File: config.mk
export PLATFORM = ihp-sg13g2
export DESIGN_NAME = saadi_result_capture
export DESIGN_NICKNAME = d
export VERILOG_FILES = /design/src/rtl/saadi_pkg.sv /design/src/rtl/saadi_sync_fifo.sv /design/src/rtl/saadi_result_capture.sv
export SDC_FILE = /design/constraint.sdc
export NUM_CORES = 1
export LEC_CHECK = 0
export BUFFER_PORTS_ARGS = -buffer_cell sg13g2_buf_2
export CAP_MARGIN = 30
export CORE_ASPECT_RATIO = 0.7
export CORE_MARGIN = 20
export CORE_UTILIZATION = 58
export DETAILED_ROUTE_END_ITERATION = 8
export PLACE_DENSITY = 0.82
export SLEW_MARGIN = 20
export SYNTH_ARGS = -nofsm -noshare
export SYNTH_HDL_FRONTEND = slang
export SYNTH_SLANG_ARGS = --single-unit
File: constraint.sdc
create_clock -name clk -period 1.4 [get_ports clk]
set_input_delay 0.07 -clock clk [delete_from_list [all_inputs] [get_ports clk]]
set_output_delay 0.07 -clock clk [all_outputs]
set_load 0.02 [all_outputs]
File: src/rtl/saadi_pkg.sv
// Shared constants and arithmetic helpers for the SAADI-EC result capture block.
// Helpers work on a 32-bit result / 64-bit quotient container, and callers slice to n.
package saadi_pkg;

  localparam int N_DEF        = 8;
  localparam int FRAC_OUT_DEF = 4;
  localparam int DEPTH_DEF    = 4;

  localparam int MAXW = 32;
  localparam int SW   = 2 * MAXW + 1;

  typedef struct packed {
    logic            sat;
    logic [MAXW-1:0] res;
  } rs_t;

  // Target one-hot count for iteration count t; zero when t is outside the n-bit counter.
  function automatic logic [MAXW-1:0] onehot_target(input int t, input int n);
    logic [MAXW-1:0] one;
    one = MAXW'(1);
    if (t >= 0 && t < n) return one << t;
    return '0;
  endfunction

  // Round half-up to frac fraction bits, then clamp to n unsigned bits.
  function automatic rs_t round_sat(input logic [2*MAXW-1:0] qc, input int n, input int frac);
    int            s;
    logic [SW-1:0] sum;
    logic [SW-1:0] r;
    logic [SW-1:0] lim;
    rs_t           o;
    s   = n - 1 - frac;
    sum = {1'b0, qc};
    if (s > 0) sum = sum + (SW'(1) << (s - 1));
    r   = sum >> s;
    lim = SW'(1) << n;
    if (r >= lim) begin
      o.sat = 1'b1;
      o.res = MAXW'(lim - SW'(1));
    end else begin
      o.sat = 1'b0;
      o.res = r[MAXW-1:0];
    end
    return o;
  endfunction

endpackage

File: src/rtl/saadi_sync_fifo.sv
// Synchronous FIFO with occupancy count; a push into a full FIFO only lands if a pop
// happens in the same cycle, and an empty FIFO never forwards din straight to dout.
module saadi_sync_fifo #(
  parameter int WIDTH = 9,
  parameter int DEPTH = 4
) (
  input  logic                     clk,
  input  logic                     reset,
  input  logic                     push,
  input  logic [WIDTH-1:0]         din,
  input  logic                     pop,
  output logic [WIDTH-1:0]         dout,
  output logic                     full,
  output logic                     empty,
  output logic [$clog2(DEPTH):0]   level
);

  localparam int AW = $clog2(DEPTH);

  logic [WIDTH-1:0] mem [DEPTH];
  logic [AW-1:0]    wr_ptr;
  logic [AW-1:0]    rd_ptr;
  logic [AW:0]      count;
  logic             do_push;
  logic             do_pop;

  assign full    = (count == (AW+1)'(DEPTH));
  assign empty   = (count == '0);
  assign do_pop  = pop && !empty;
  assign do_push = push && (!full || do_pop);
  assign dout    = empty ? '0 : mem[rd_ptr];
  assign level   = count;

  always_ff @(posedge clk) begin
    if (do_push) mem[wr_ptr] <= din;
  end

  // Pointers wrap naturally since DEPTH is a power of two.
  always_ff @(posedge clk) begin
    if (reset) begin
      wr_ptr <= '0;
      rd_ptr <= '0;
      count  <= '0;
    end else begin
      if (do_push) wr_ptr <= wr_ptr + AW'(1);
      if (do_pop)  rd_ptr <= rd_ptr + AW'(1);
      case ({do_push, do_pop})
        2'b10:   count <= count + (AW+1)'(1);
        2'b01:   count <= count - (AW+1)'(1);
        default: count <= count;
      endcase
    end
  end

endmodule

File: src/rtl/saadi_result_capture.sv
// Follows the core's one-hot iteration counter, captures the rounded/saturated quotient
// at the end of each window, and queues results toward the sink.
module saadi_result_capture
  import saadi_pkg::*;
#(
  parameter int n        = N_DEF,
  parameter int FRAC_OUT = FRAC_OUT_DEF,
  parameter int DEPTH    = DEPTH_DEF
) (
  input  logic                   clk,
  input  logic                   reset,
  input  logic [n-1:0]           t,
  input  logic [2*n-1:0]         Qc,
  output logic                   out_valid,
  input  logic                   out_ready,
  output logic [n-1:0]           out_res,
  output logic                   out_sat,
  output logic                   ovf,
  output logic [$clog2(DEPTH):0] level
);

  logic [n-1:0]    cnt;
  logic [MAXW-1:0] target_w;
  logic [n-1:0]    target;
  logic            sample;
  rs_t             rs;
  logic [n:0]      stage;
  logic            stage_v;
  logic [n:0]      head;
  logic            full;
  logic            empty;
  logic            pop;

  assign target_w = onehot_target(int'(32'(t)), n);
  assign target   = target_w[n-1:0];
  assign sample   = (cnt == target);
  assign rs       = round_sat(64'(Qc), n, FRAC_OUT);

  assign pop       = out_ready && !empty;
  assign out_valid = !empty;
  assign out_sat   = head[n];
  assign out_res   = head[n-1:0];

  // A window ends on the compare hit; the counter then restarts at bit1, mirroring the core.
  always_ff @(posedge clk) begin
    if (reset) begin
      cnt     <= n'(1);
      stage   <= '0;
      stage_v <= 1'b0;
      ovf     <= 1'b0;
    end else begin
      cnt     <= sample ? n'(2) : {cnt[n-2:0], cnt[n-1]};
      stage_v <= sample;
      if (sample) stage <= {rs.sat, rs.res[n-1:0]};
      if (stage_v && full && !pop) ovf <= 1'b1;
    end
  end

  saadi_sync_fifo #(
    .WIDTH(n + 1),
    .DEPTH(DEPTH)
  ) u_fifo (
    .clk  (clk),
    .reset(reset),
    .push (stage_v),
    .din  (stage),
    .pop  (pop),
    .dout (head),
    .full (full),
    .empty(empty),
    .level(level)
  );

endmodule

* Word level (Yosys, flattened, before mapping)
Memories as Yosys holds them, arrays and structs flattened. A register that Yosys moved wholly into a read port is not among the register bits.
Index checks and enable logic that the tools add are counted.
** Operators by class
- $add $sub $neg :: 5
- $lt $le $gt $ge :: 2
- Eq/ne operators :: 4
- Shifts and indexed selects :: 1
- Multiplexer cells :: 11
- Reductions and logical operators :: 12
** Operators by type and width (count)
- $mux 33 :: 1
- $add 16x3->17 const B :: 1
- $mux 8 :: 2
- $ge 14x9->1 const B :: 1
- $mux 9 :: 1
- $eq 8x8->1 :: 1
- $lt 8x4->1 const B :: 1
- $shl 1x8->8 const A :: 1
- $mux 2 :: 3
- $pmux 3 s2 :: 1
- $logic_and 1x1->1 :: 5
- $add 2x1->2 const B :: 2
- $add 3x1->3 const B :: 1
- $eq 3x3->1 const B :: 1
- $logic_not 1->1 :: 3
- $logic_not 3->1 :: 1
- $mux 1 :: 3
- $sub 3x1->3 const B :: 1
- $eq 2x1->1 const B :: 1
- $eq 2x2->1 const B :: 1
- $reduce_bool 2->1 :: 1
- $reduce_or 2->1 :: 1
- $logic_or 1x1->1 :: 1
** Storage, ports and cells
- Register bits :: 26
- RAM bits :: 36
- Input bits :: 27
- Output and inout bits :: 14
- Memories :: 1
** Memories
- u_fifo.mem :: depth 4, bits a word 9, rd ports 1, clocked after Yosys merged registers in 1, write ports 1, line saadi_sync_fifo.sv:20 : logic [WIDTH-1:0] mem [DEPTH];

* Longest topological paths before layout
Gate-level depths: netlist of the first run.
- Word-level depth :: 8
- Mapped depth :: 8
- Mapped depth without buffers :: 6

* Modules after synthesis
From an unflattened synthesis of the first run, not the netlist that was laid out.
** Unflattened totals
- Cells, all modules :: 297
- Area total of the unflattened synthesis :: 6080.0 um^2
** By module, submodules not included
- saadi_sync_fifo :: times used 1, cells an instance 151, area an instance 3792.1 um^2, seq. area each 2204.5 um^2
- saadi_result_capture :: times used 1, cells an instance 146, area an instance 2287.9 um^2, seq. area each 930.8 um^2

* Least setup slack after synthesis of the first run
No wires, ideal clock.
- Path kind :: register to register
- From :: reg u_fifo.count[0] (netlist: u_fifo.level[0])
- To :: mem u_fifo.mem[3][5]
- Setup time :: 122 ps
- Arrival time :: 1167 ps
- Required time :: 1278 ps
- Slack :: 111 ps
- Cell stages (with the launch flop) :: 9
- Clock period less this slack :: 1289 ps
- Cell sequence :: dfrbpq_1 buf_1 nor2_1 nand2_1 o21ai_1 or2_1 or2_1 buf_2 mux2_1
** On the way
- Cells in the longest elaborated chain, start to end :: 8
** Ends and longest elaborated chain
- start, declared :: line saadi_sync_fifo.sv:23 : logic [AW:0] count;
- start signal, assigned :: line saadi_sync_fifo.sv:48 : 2'b10: count <= count + (AW+1)'(1);
- start signal, assigned :: line saadi_sync_fifo.sv:49 : 2'b01: count <= count - (AW+1)'(1);
- start signal, assigned :: line saadi_sync_fifo.sv:50 : default: count <= count;
- $logic_not 3->1 :: line saadi_sync_fifo.sv:28 : assign empty = (count == '0);
- $logic_not 1->1 :: line saadi_sync_fifo.sv:29, saadi_result_capture.sv:39
- $logic_and 1x1->1 :: line saadi_result_capture.sv:39 : assign pop = out_ready && !empty;
- $logic_and 1x1->1 :: line saadi_sync_fifo.sv:29 : assign do_pop = pop && !empty;
- $logic_or 1x1->1 * :: line saadi_sync_fifo.sv:30 : assign do_push = push && (!full || do_pop);
- $logic_and 1x1->1 * :: line saadi_sync_fifo.sv:30
- $mux 1 * :: line saadi_sync_fifo.sv:35 : if (do_push) mem[wr_ptr] <= din;
- $mux 1 (not written as such) * :: line saadi_sync_fifo.sv:35
- end, declared :: line saadi_sync_fifo.sv:20
Every way passes the cells marked *; elsewhere a longest branch is shown, timed or not.

==> results of run 1 <==
-- layer usage --
layer   vias to the layer above  share of wire  routed length [µm]  global-route usage
Metal5                        -              0                   0                   0
Metal1                     1246              -                   -                   -
Metal2                      958           0.55                5121              0.1695
Metal4                        0          0.022                 206                   0
Metal3                       38           0.43                4045              0.1065
-- cells by family after synthesis --
logic type / share of synthesized area
AND/OR/NAND/NOR: 0.1493
flip-flops: 0.5467
multiplexers: 0.1832
AO/OA/AOI/OAI: 0.06326
buffers and inverters: 0.03606
XOR/XNOR: 0.02025
other: 0.001265
-- sequential cells by signal, indices dropped and copies added, names as in the netlist, named ones only --
register / count
cnt: 8
ovf: 1
stage: 9
stage_v: 1
u_fifo.level: 3
u_fifo.mem: 36
u_fifo.rd_ptr: 2
u_fifo.wr_ptr: 2
-- path summary, 6_finish.rpt --
check,end,slack (ns),cells after the start
worst min register to register,cnt[7]$_SDFF_PP0_,0.30,1
worst max-delay path,out_res[5],0.06,4
worst max register to register,u_fifo.mem[3][8]$_DFFE_PP_,0.14,7
worst min-delay path,stage[1]$_SDFFE_PP0P_,0.05,5
-- cell usage after synthesis (all sizes together), types with 3 or more instances --
library cell / instances / share of area
nor2: 15 / 0.019
and4: 3 / 0.0076
or2: 8 / 0.013
buf: 12 / 0.017
mux4: 9 / 0.060
nor2b: 13 / 0.021
nand3: 11 / 0.017
nor3: 3 / 0.0047
dfrbpq: 64 / 0.55
nand3b: 4 / 0.0089
nand2: 13 / 0.016
a21oi: 12 / 0.020
inv: 20 / 0.019
and2: 6 / 0.0095
o21ai: 19 / 0.030
a21o: 4 / 0.0089
mux2: 39 / 0.12
nor4: 7 / 0.013
nand2b: 4 / 0.0063
xnor2: 6 / 0.015
-- report_power, final --
group	switching (µW)	internal, µW
Clock	470	859
Combinational	160	264
Sequential	99.1	2760
-- stage by stage --
stage	instances	setup slack, ns
after CTS	411	0.04284
after global placement	393	0.04242
after global routing	411	-0.009646
after floorplan	346	0.1111
final	411	0.06224
after detailed placement	393	0.006112
-- worst max-delay path, stage by stage (launching register included) --
cell and delay (ns):
dfrbpq_1 0.33, buf_8 0.16, mux4_1 0.25, nor2b_1 0.09, buf_2 0.11
-- layout make-up --
class,instances,area [µm²]
timing repair buffer,60,567.9
fill,408,2350
clock buffer,17,391.9
multi-input combinational,186,2393
inverter,20,108.9
sequential,64,3135
tie,64,464.5
-- repair_timing --
action | CTS | global route
hold buffers | 1 | 0
endpoints found under the hold margin | 3 | 0
resized for setup | 1 | 1
endpoints found under the setup margin | 1 | 10
==> summary by stage, run 1 <==
Run status
The run finished, with violations left. The final reports fail on max-fanout violations.

Setup path
The biggest fanout along the worst timing path is 5. In this run the critical register-to-register path is launched from u_fifo.level[1]$_SDFFE_PP0P_. The worst setup path is launched from a register. The critical path start-end classification is register to output port. The kind of capture point of the worst setup path is an output port.

For the worst setup path, the data arrival time is 1.27 ns. STA puts the critical path data required time at 1.33 ns.

Global route
Across every metal layer, demand over resource in global routing totals 0.06706. Entering global routing, the biggest net connects 17 pins. The total overflow left after global routing is 0. The wire length of the first global-routing pass is 14900 µm. The initial antenna violation count is 0.

The number of global-route vias before repair is 2356.

Synth
The proportion of synthesized chip area in sequential cells is 0.5467. The cell area that synthesis handed to floorplanning was 0.005735 mm². Counting every instance in the synthesized netlist gives 283.

For this run, the leading register cell type out of synthesis is dfrbpq_1. The synthesized area divided by synthesized cell count is 20.27 µm². The number of different library cells used by synthesis comes to 31. For this run, the number of Yosys warnings is 1. Synthesis inferred 64 register bits.

Power
The power density over the cells is 653.1 mW/mm². The total power is 4612 µW. The leakage power of the design is 0.1882 µW. The largest voltage drop on the vdd net is 0.005255 V.

Timing
Subtracting the final worst setup slack from the clock period gives 1.338 ns. The total negative slack for setup checks is 0 ns. Clock skew on the completed layout was measured at 0.007921 ns. The number of hold-slack violations in the final timing report came to 0.

Setup violations remaining at the end of the flow were counted as 0. The max-fanout violation count is 1. The upper clock frequency limit is 0.7475 GHz. The transition time at the pin with the least slew margin is 0.2692 ns. The worst slew margin relative to its limit is 0.8926.

The tightest hold margin is 0.04964 ns. The post-route fraction of the period consumed by the critical path is 0.9555. The max-slew violation count is 0.

Cells and area
After routing the design area is 0.007062 mm². The share of final-layout standard cells stronger than drive strength 1 is 0.1533. At the end of the flow, the number of nets in the layout was 440. In the layout the commonest cells are 64 x dfrbpq_1, 64 x tiehi, 41 x buf_2. From synthesis to final layout, the design area changed by 23.13%.

0 antenna diodes ended up in the layout. Once layout is complete, the utilization of the core stands at 0.7503.

Placement
The routability-driven placement congestion ratio is 0.5366. The number of port buffers is 38. Once placement finished, the instance area stood at 0.006644 mm². Summed over all nets, the half-perimeter wirelength after detailed placement is 7554 µm.

Floorplan
The overall die area is 0.01957 mm². The initial utilization of the core area, before any placement, comes to 0.6094. The total area inside the core boundary comes to 0.009411 mm². In this run the vertical extent of the chip is 123.2 µm. The floorplan has 21 rows. For this design the top-level I/O count stands at 41. The floorplan step set the die width to 158.9 µm.

The number of tap cells added at floorplan is 0.

Drt
In this run the remaining antenna-violating nets after routing total 0. In the routed design, unresolved DRC markers number 0. Using the TritonRoute via totals, the vias-per-cell ratio works out to 5.455. After detailed routing, the average wire length per cell comes to 22.81 µm. The first-pass iteration count of the detailed router is 4. The starting DRC count in detailed routing is 86. The wire length reported by the detailed router is 9373 µm. The routed layout has 2242 vias.

Run
The number of violations of the max-capacitance limit is 0.

Clock tree
Post-CTS timing repair inserted 0 buffers for setup. The root buffer cell chosen for the clock tree is buf_4. In this run the deepest clock path goes through 2 buffers. The tree built by TritonCTS fans out to 64 sinks. The clock latency reported for the late side of the worst-skew pair is 0.33 ns. TritonCTS created 17 clock buffers. TritonCTS built the clock tree.

The clock-pin slew reported for the worst setup and hold paths after clock tree synthesis is 0.03 ns. The clock tree synthesis step divided the H-tree into 4 levels.

Worst hold path
The startpoint of the tightest hold check path is Qc[4]. The path class of the tightest hold or removal check is primary input to register.
(Power assumes the default switching activity.)
==> run 2, diff against run 1 <==
--- a/config.mk
+++ b/config.mk
@@ -6,12 +6,11 @@
 export NUM_CORES = 1
 export LEC_CHECK = 0
 export BUFFER_PORTS_ARGS = -buffer_cell sg13g2_buf_2
-export CAP_MARGIN = 30
 export CORE_ASPECT_RATIO = 0.7
 export CORE_MARGIN = 20
 export CORE_UTILIZATION = 58
 export DETAILED_ROUTE_END_ITERATION = 8
-export PLACE_DENSITY = 0.82
+export PLACE_DENSITY = 0.84
 export SLEW_MARGIN = 20
 export SYNTH_ARGS = -nofsm -noshare
 export SYNTH_HDL_FRONTEND = slang
==> summary by stage, run 2 (synthesis results as in run 1) <==
Run status
The run finished, with violations left. The checks that failed: max-fanout violations.

Cells and area
The number of antenna diodes in the final layout is 0. The top cell types in the final layout, fill and taps aside, are 64 x dfrbpq_1, 64 x tiehi, 42 x buf_2. The number of flip-flops under the largest register name is 36. The number of filler instances in the final layout is 392. Counting flops per register, the top entry is u_fifo.mem. The largest registers in the layout are u_fifo.mem (36), stage (9), cnt (8). The net count of the finished layout is 444.

The post-layout utilization of the core is 0.7519. Of the cells placed in the final design, the portion with a size suffix greater than 1 is 0.1518. The area growth from synthesis to layout is 23.38%.

Timing
The worst clock skew is 0.002160 ns. The number of hold-slack violations in the final timing report is 0. Dividing the final minimum period by the clock period gives 0.9266. The max-slew violation count is 0. The max-fanout violation count is 1. The post-route minimum period is 1.297 ns. Setup repair after global routing left no endpoint under its margin.

The upper clock frequency limit is 0.7709 GHz. The tightest hold margin is 0.04871 ns. The setup-violating endpoint count in the final report is 0.

The worst pin sits at a relative slew slack of 0.8896. For the pin with the worst max-slew slack, the measured transition is 0.2767 ns.

Placement
The count of buffers added on input and output ports is 38. At the end of routability-driven placement, the weighted congestion stood at 0.5429. The final HPWL from detailed placement is 7002 µm.

Global route
The initial antenna violation count is 0. In the global route stage, overall resource usage came out at 0.06566. Entering global routing, the biggest net connects 17 pins. The first global-routing pass estimated 14580 µm of wire. The number of global-route vias before repair is 2370. The total overflow left after global routing is 0.

Floorplan
The die is 123.2 µm tall. The placeable core area is 0.009411 mm². The initialized floorplan defines 21 standard-cell rows. The die covers 0.01957 mm². 41 I/O pins were placed. The design received a total of 0 well taps at floorplan. For this configuration, the core starts out at a cell density of 0.6094. The chip width is 158.9 µm.

Clock tree
TritonCTS built the clock tree. The H-tree generated during clock tree synthesis spans 4 levels. After clock tree synthesis, the clock-pin slew on the worst setup and hold paths is 0.03 ns.

The CTS sink count is 64. The number of clock buffers inserted by TritonCTS is 17. Clock latency on the worst-skew pair, taken at its later pin, is 0.33 ns. The root buffer cell chosen for the clock tree is buf_4. The longest clock path from root to sink contains 2 buffers.

Power
For this design the static power due to leakage is 0.1914 µW. The power density over the cells is 652.3 mW/mm². The worst-case IR drop observed on VDD is 0.005692 V. The completed layout was analyzed and its total power is 4615 µW.

Drt
The pre-antenna-repair detailed-routing pass consisted of 4 iterations. Dividing the detail-routed wire length by the instance count gives 21.67 µm. The routed design has 8991 µm of wire. The detailed router placed 2278 vias in this run. After detailed routing, the number of vias per cell comes to 5.489.

After detailed routing, no signal wire sits above Metal4. Detailed routing placed a total of 169 µm of wire on Metal4. The starting DRC count in detailed routing is 55.

The routed length on Metal3 is 4054 µm. The Metal2 wire length is 4768 µm. The remaining antenna violation count is 0. After detailed routing, the number of remaining DRC violations is 0.

Setup path
The largest single stage delay on the critical path is 0.33 ns. Traced cell by cell, the critical path runs through buf_8 -> mux4_1 -> nor2b_1 -> buf_2. On the critical path, the stage with the largest delay is an instance of dfrbpq_1. The setup path with the least slack is of type register to output port. The required time of the critical path is 1.33 ns. The cell count of the worst reg-to-reg path is 8.

The capturing point of the worst reg2reg path is stage[5]$_SDFFE_PP0P_. STA classifies the critical path endpoint as an output port. The worst register-to-register path begins at cnt[5]$_SDFF_PP0_.

The worst endpoint data arrival time is 1.23 ns. In this run the worst path has a maximum fanout of 5. The worst setup slack for register-to-register paths is 0.15 ns. The kind of launch point of the worst setup path is a register.

Worst hold path
The tightest min-delay check is of the primary input to register type. The destination of the worst hold path is stage[7]$_SDFFE_PP0P_. The startpoint identified for the worst hold timing path is Qc[10]. The number of cells on the worst hold path is 5.

Run
Max-cap violations in this run came to 0.
==> run 2: stage by stage <==
step,setup slack [ns],TNS [ns],cell area [µm²],cells
2_1_floorplan,0.1111,0,6193,346
3_3_place_gp,-0.03861,-0.3828,6643,395
3_5_place_dp,-0.08842,-1.001,6643,395
4_1_cts,0.003812,0,7051,413
5_1_grt,0.03205,0,7076,415
6_report,0.1028,0,7076,415
==> run 2: worst max-delay path by stage <==
stage | end | slack [ns] | depth (start not counted)
2_1_floorplan | u_fifo.mem[3][5]$_DFFE_PP_ | 0.11 | 8
3_3_place_gp | stage[7]$_SDFFE_PP0P_ | -0.04 | 8
3_5_place_dp | stage[5]$_SDFFE_PP0P_ | -0.09 | 8
4_1_cts | out_res[7] | 0.004 | 5
5_1_grt | stage[5]$_SDFFE_PP0P_ | 0.03 | 8
6_report | out_res[6] | 0.10 | 4
==> run 2: per-layer routing <==
layer   GRT usage  vias to the layer above
Metal4          0                        0
Metal3     0.1051                       34
Metal1          -                     1256
Metal5          0                        -
Metal2     0.1649                      988
==> run 2: cell type report <==
type	instances	area, µm²	area share
flip-flops and latches	64	3135	0.4431
multi-input cells	186	2393	0.3382
repair buffers	64	582.4	0.08231
tie cells	64	464.5	0.06564
clock buffers	17	391.9	0.05538
inverters	20	108.9	0.01538
==> run 2: power breakdown <==
part / switching (µW) / internal [µW] / total [µW]
Clock: 480 / 859 / 1340
Combinational: 158 / 266 / 424
Sequential: 93.5 / 2760 / 2850
==> run 2: worst max-delay path: cells and delay by family, from the launching register on <==
kind / cells / cell delay (ns)
buf+inv: 2 / 0.26
flops: 1 / 0.33
simple gates: 1 / 0.08
mux: 1 / 0.23
==> run 2: what timing repair did <==
item,in CTS,in global routing
hold endpoints to repair,3,0
resized for setup,0,2
endpoints found under the setup margin,0,14
hold buffers,1,0
setup buffers,0,2
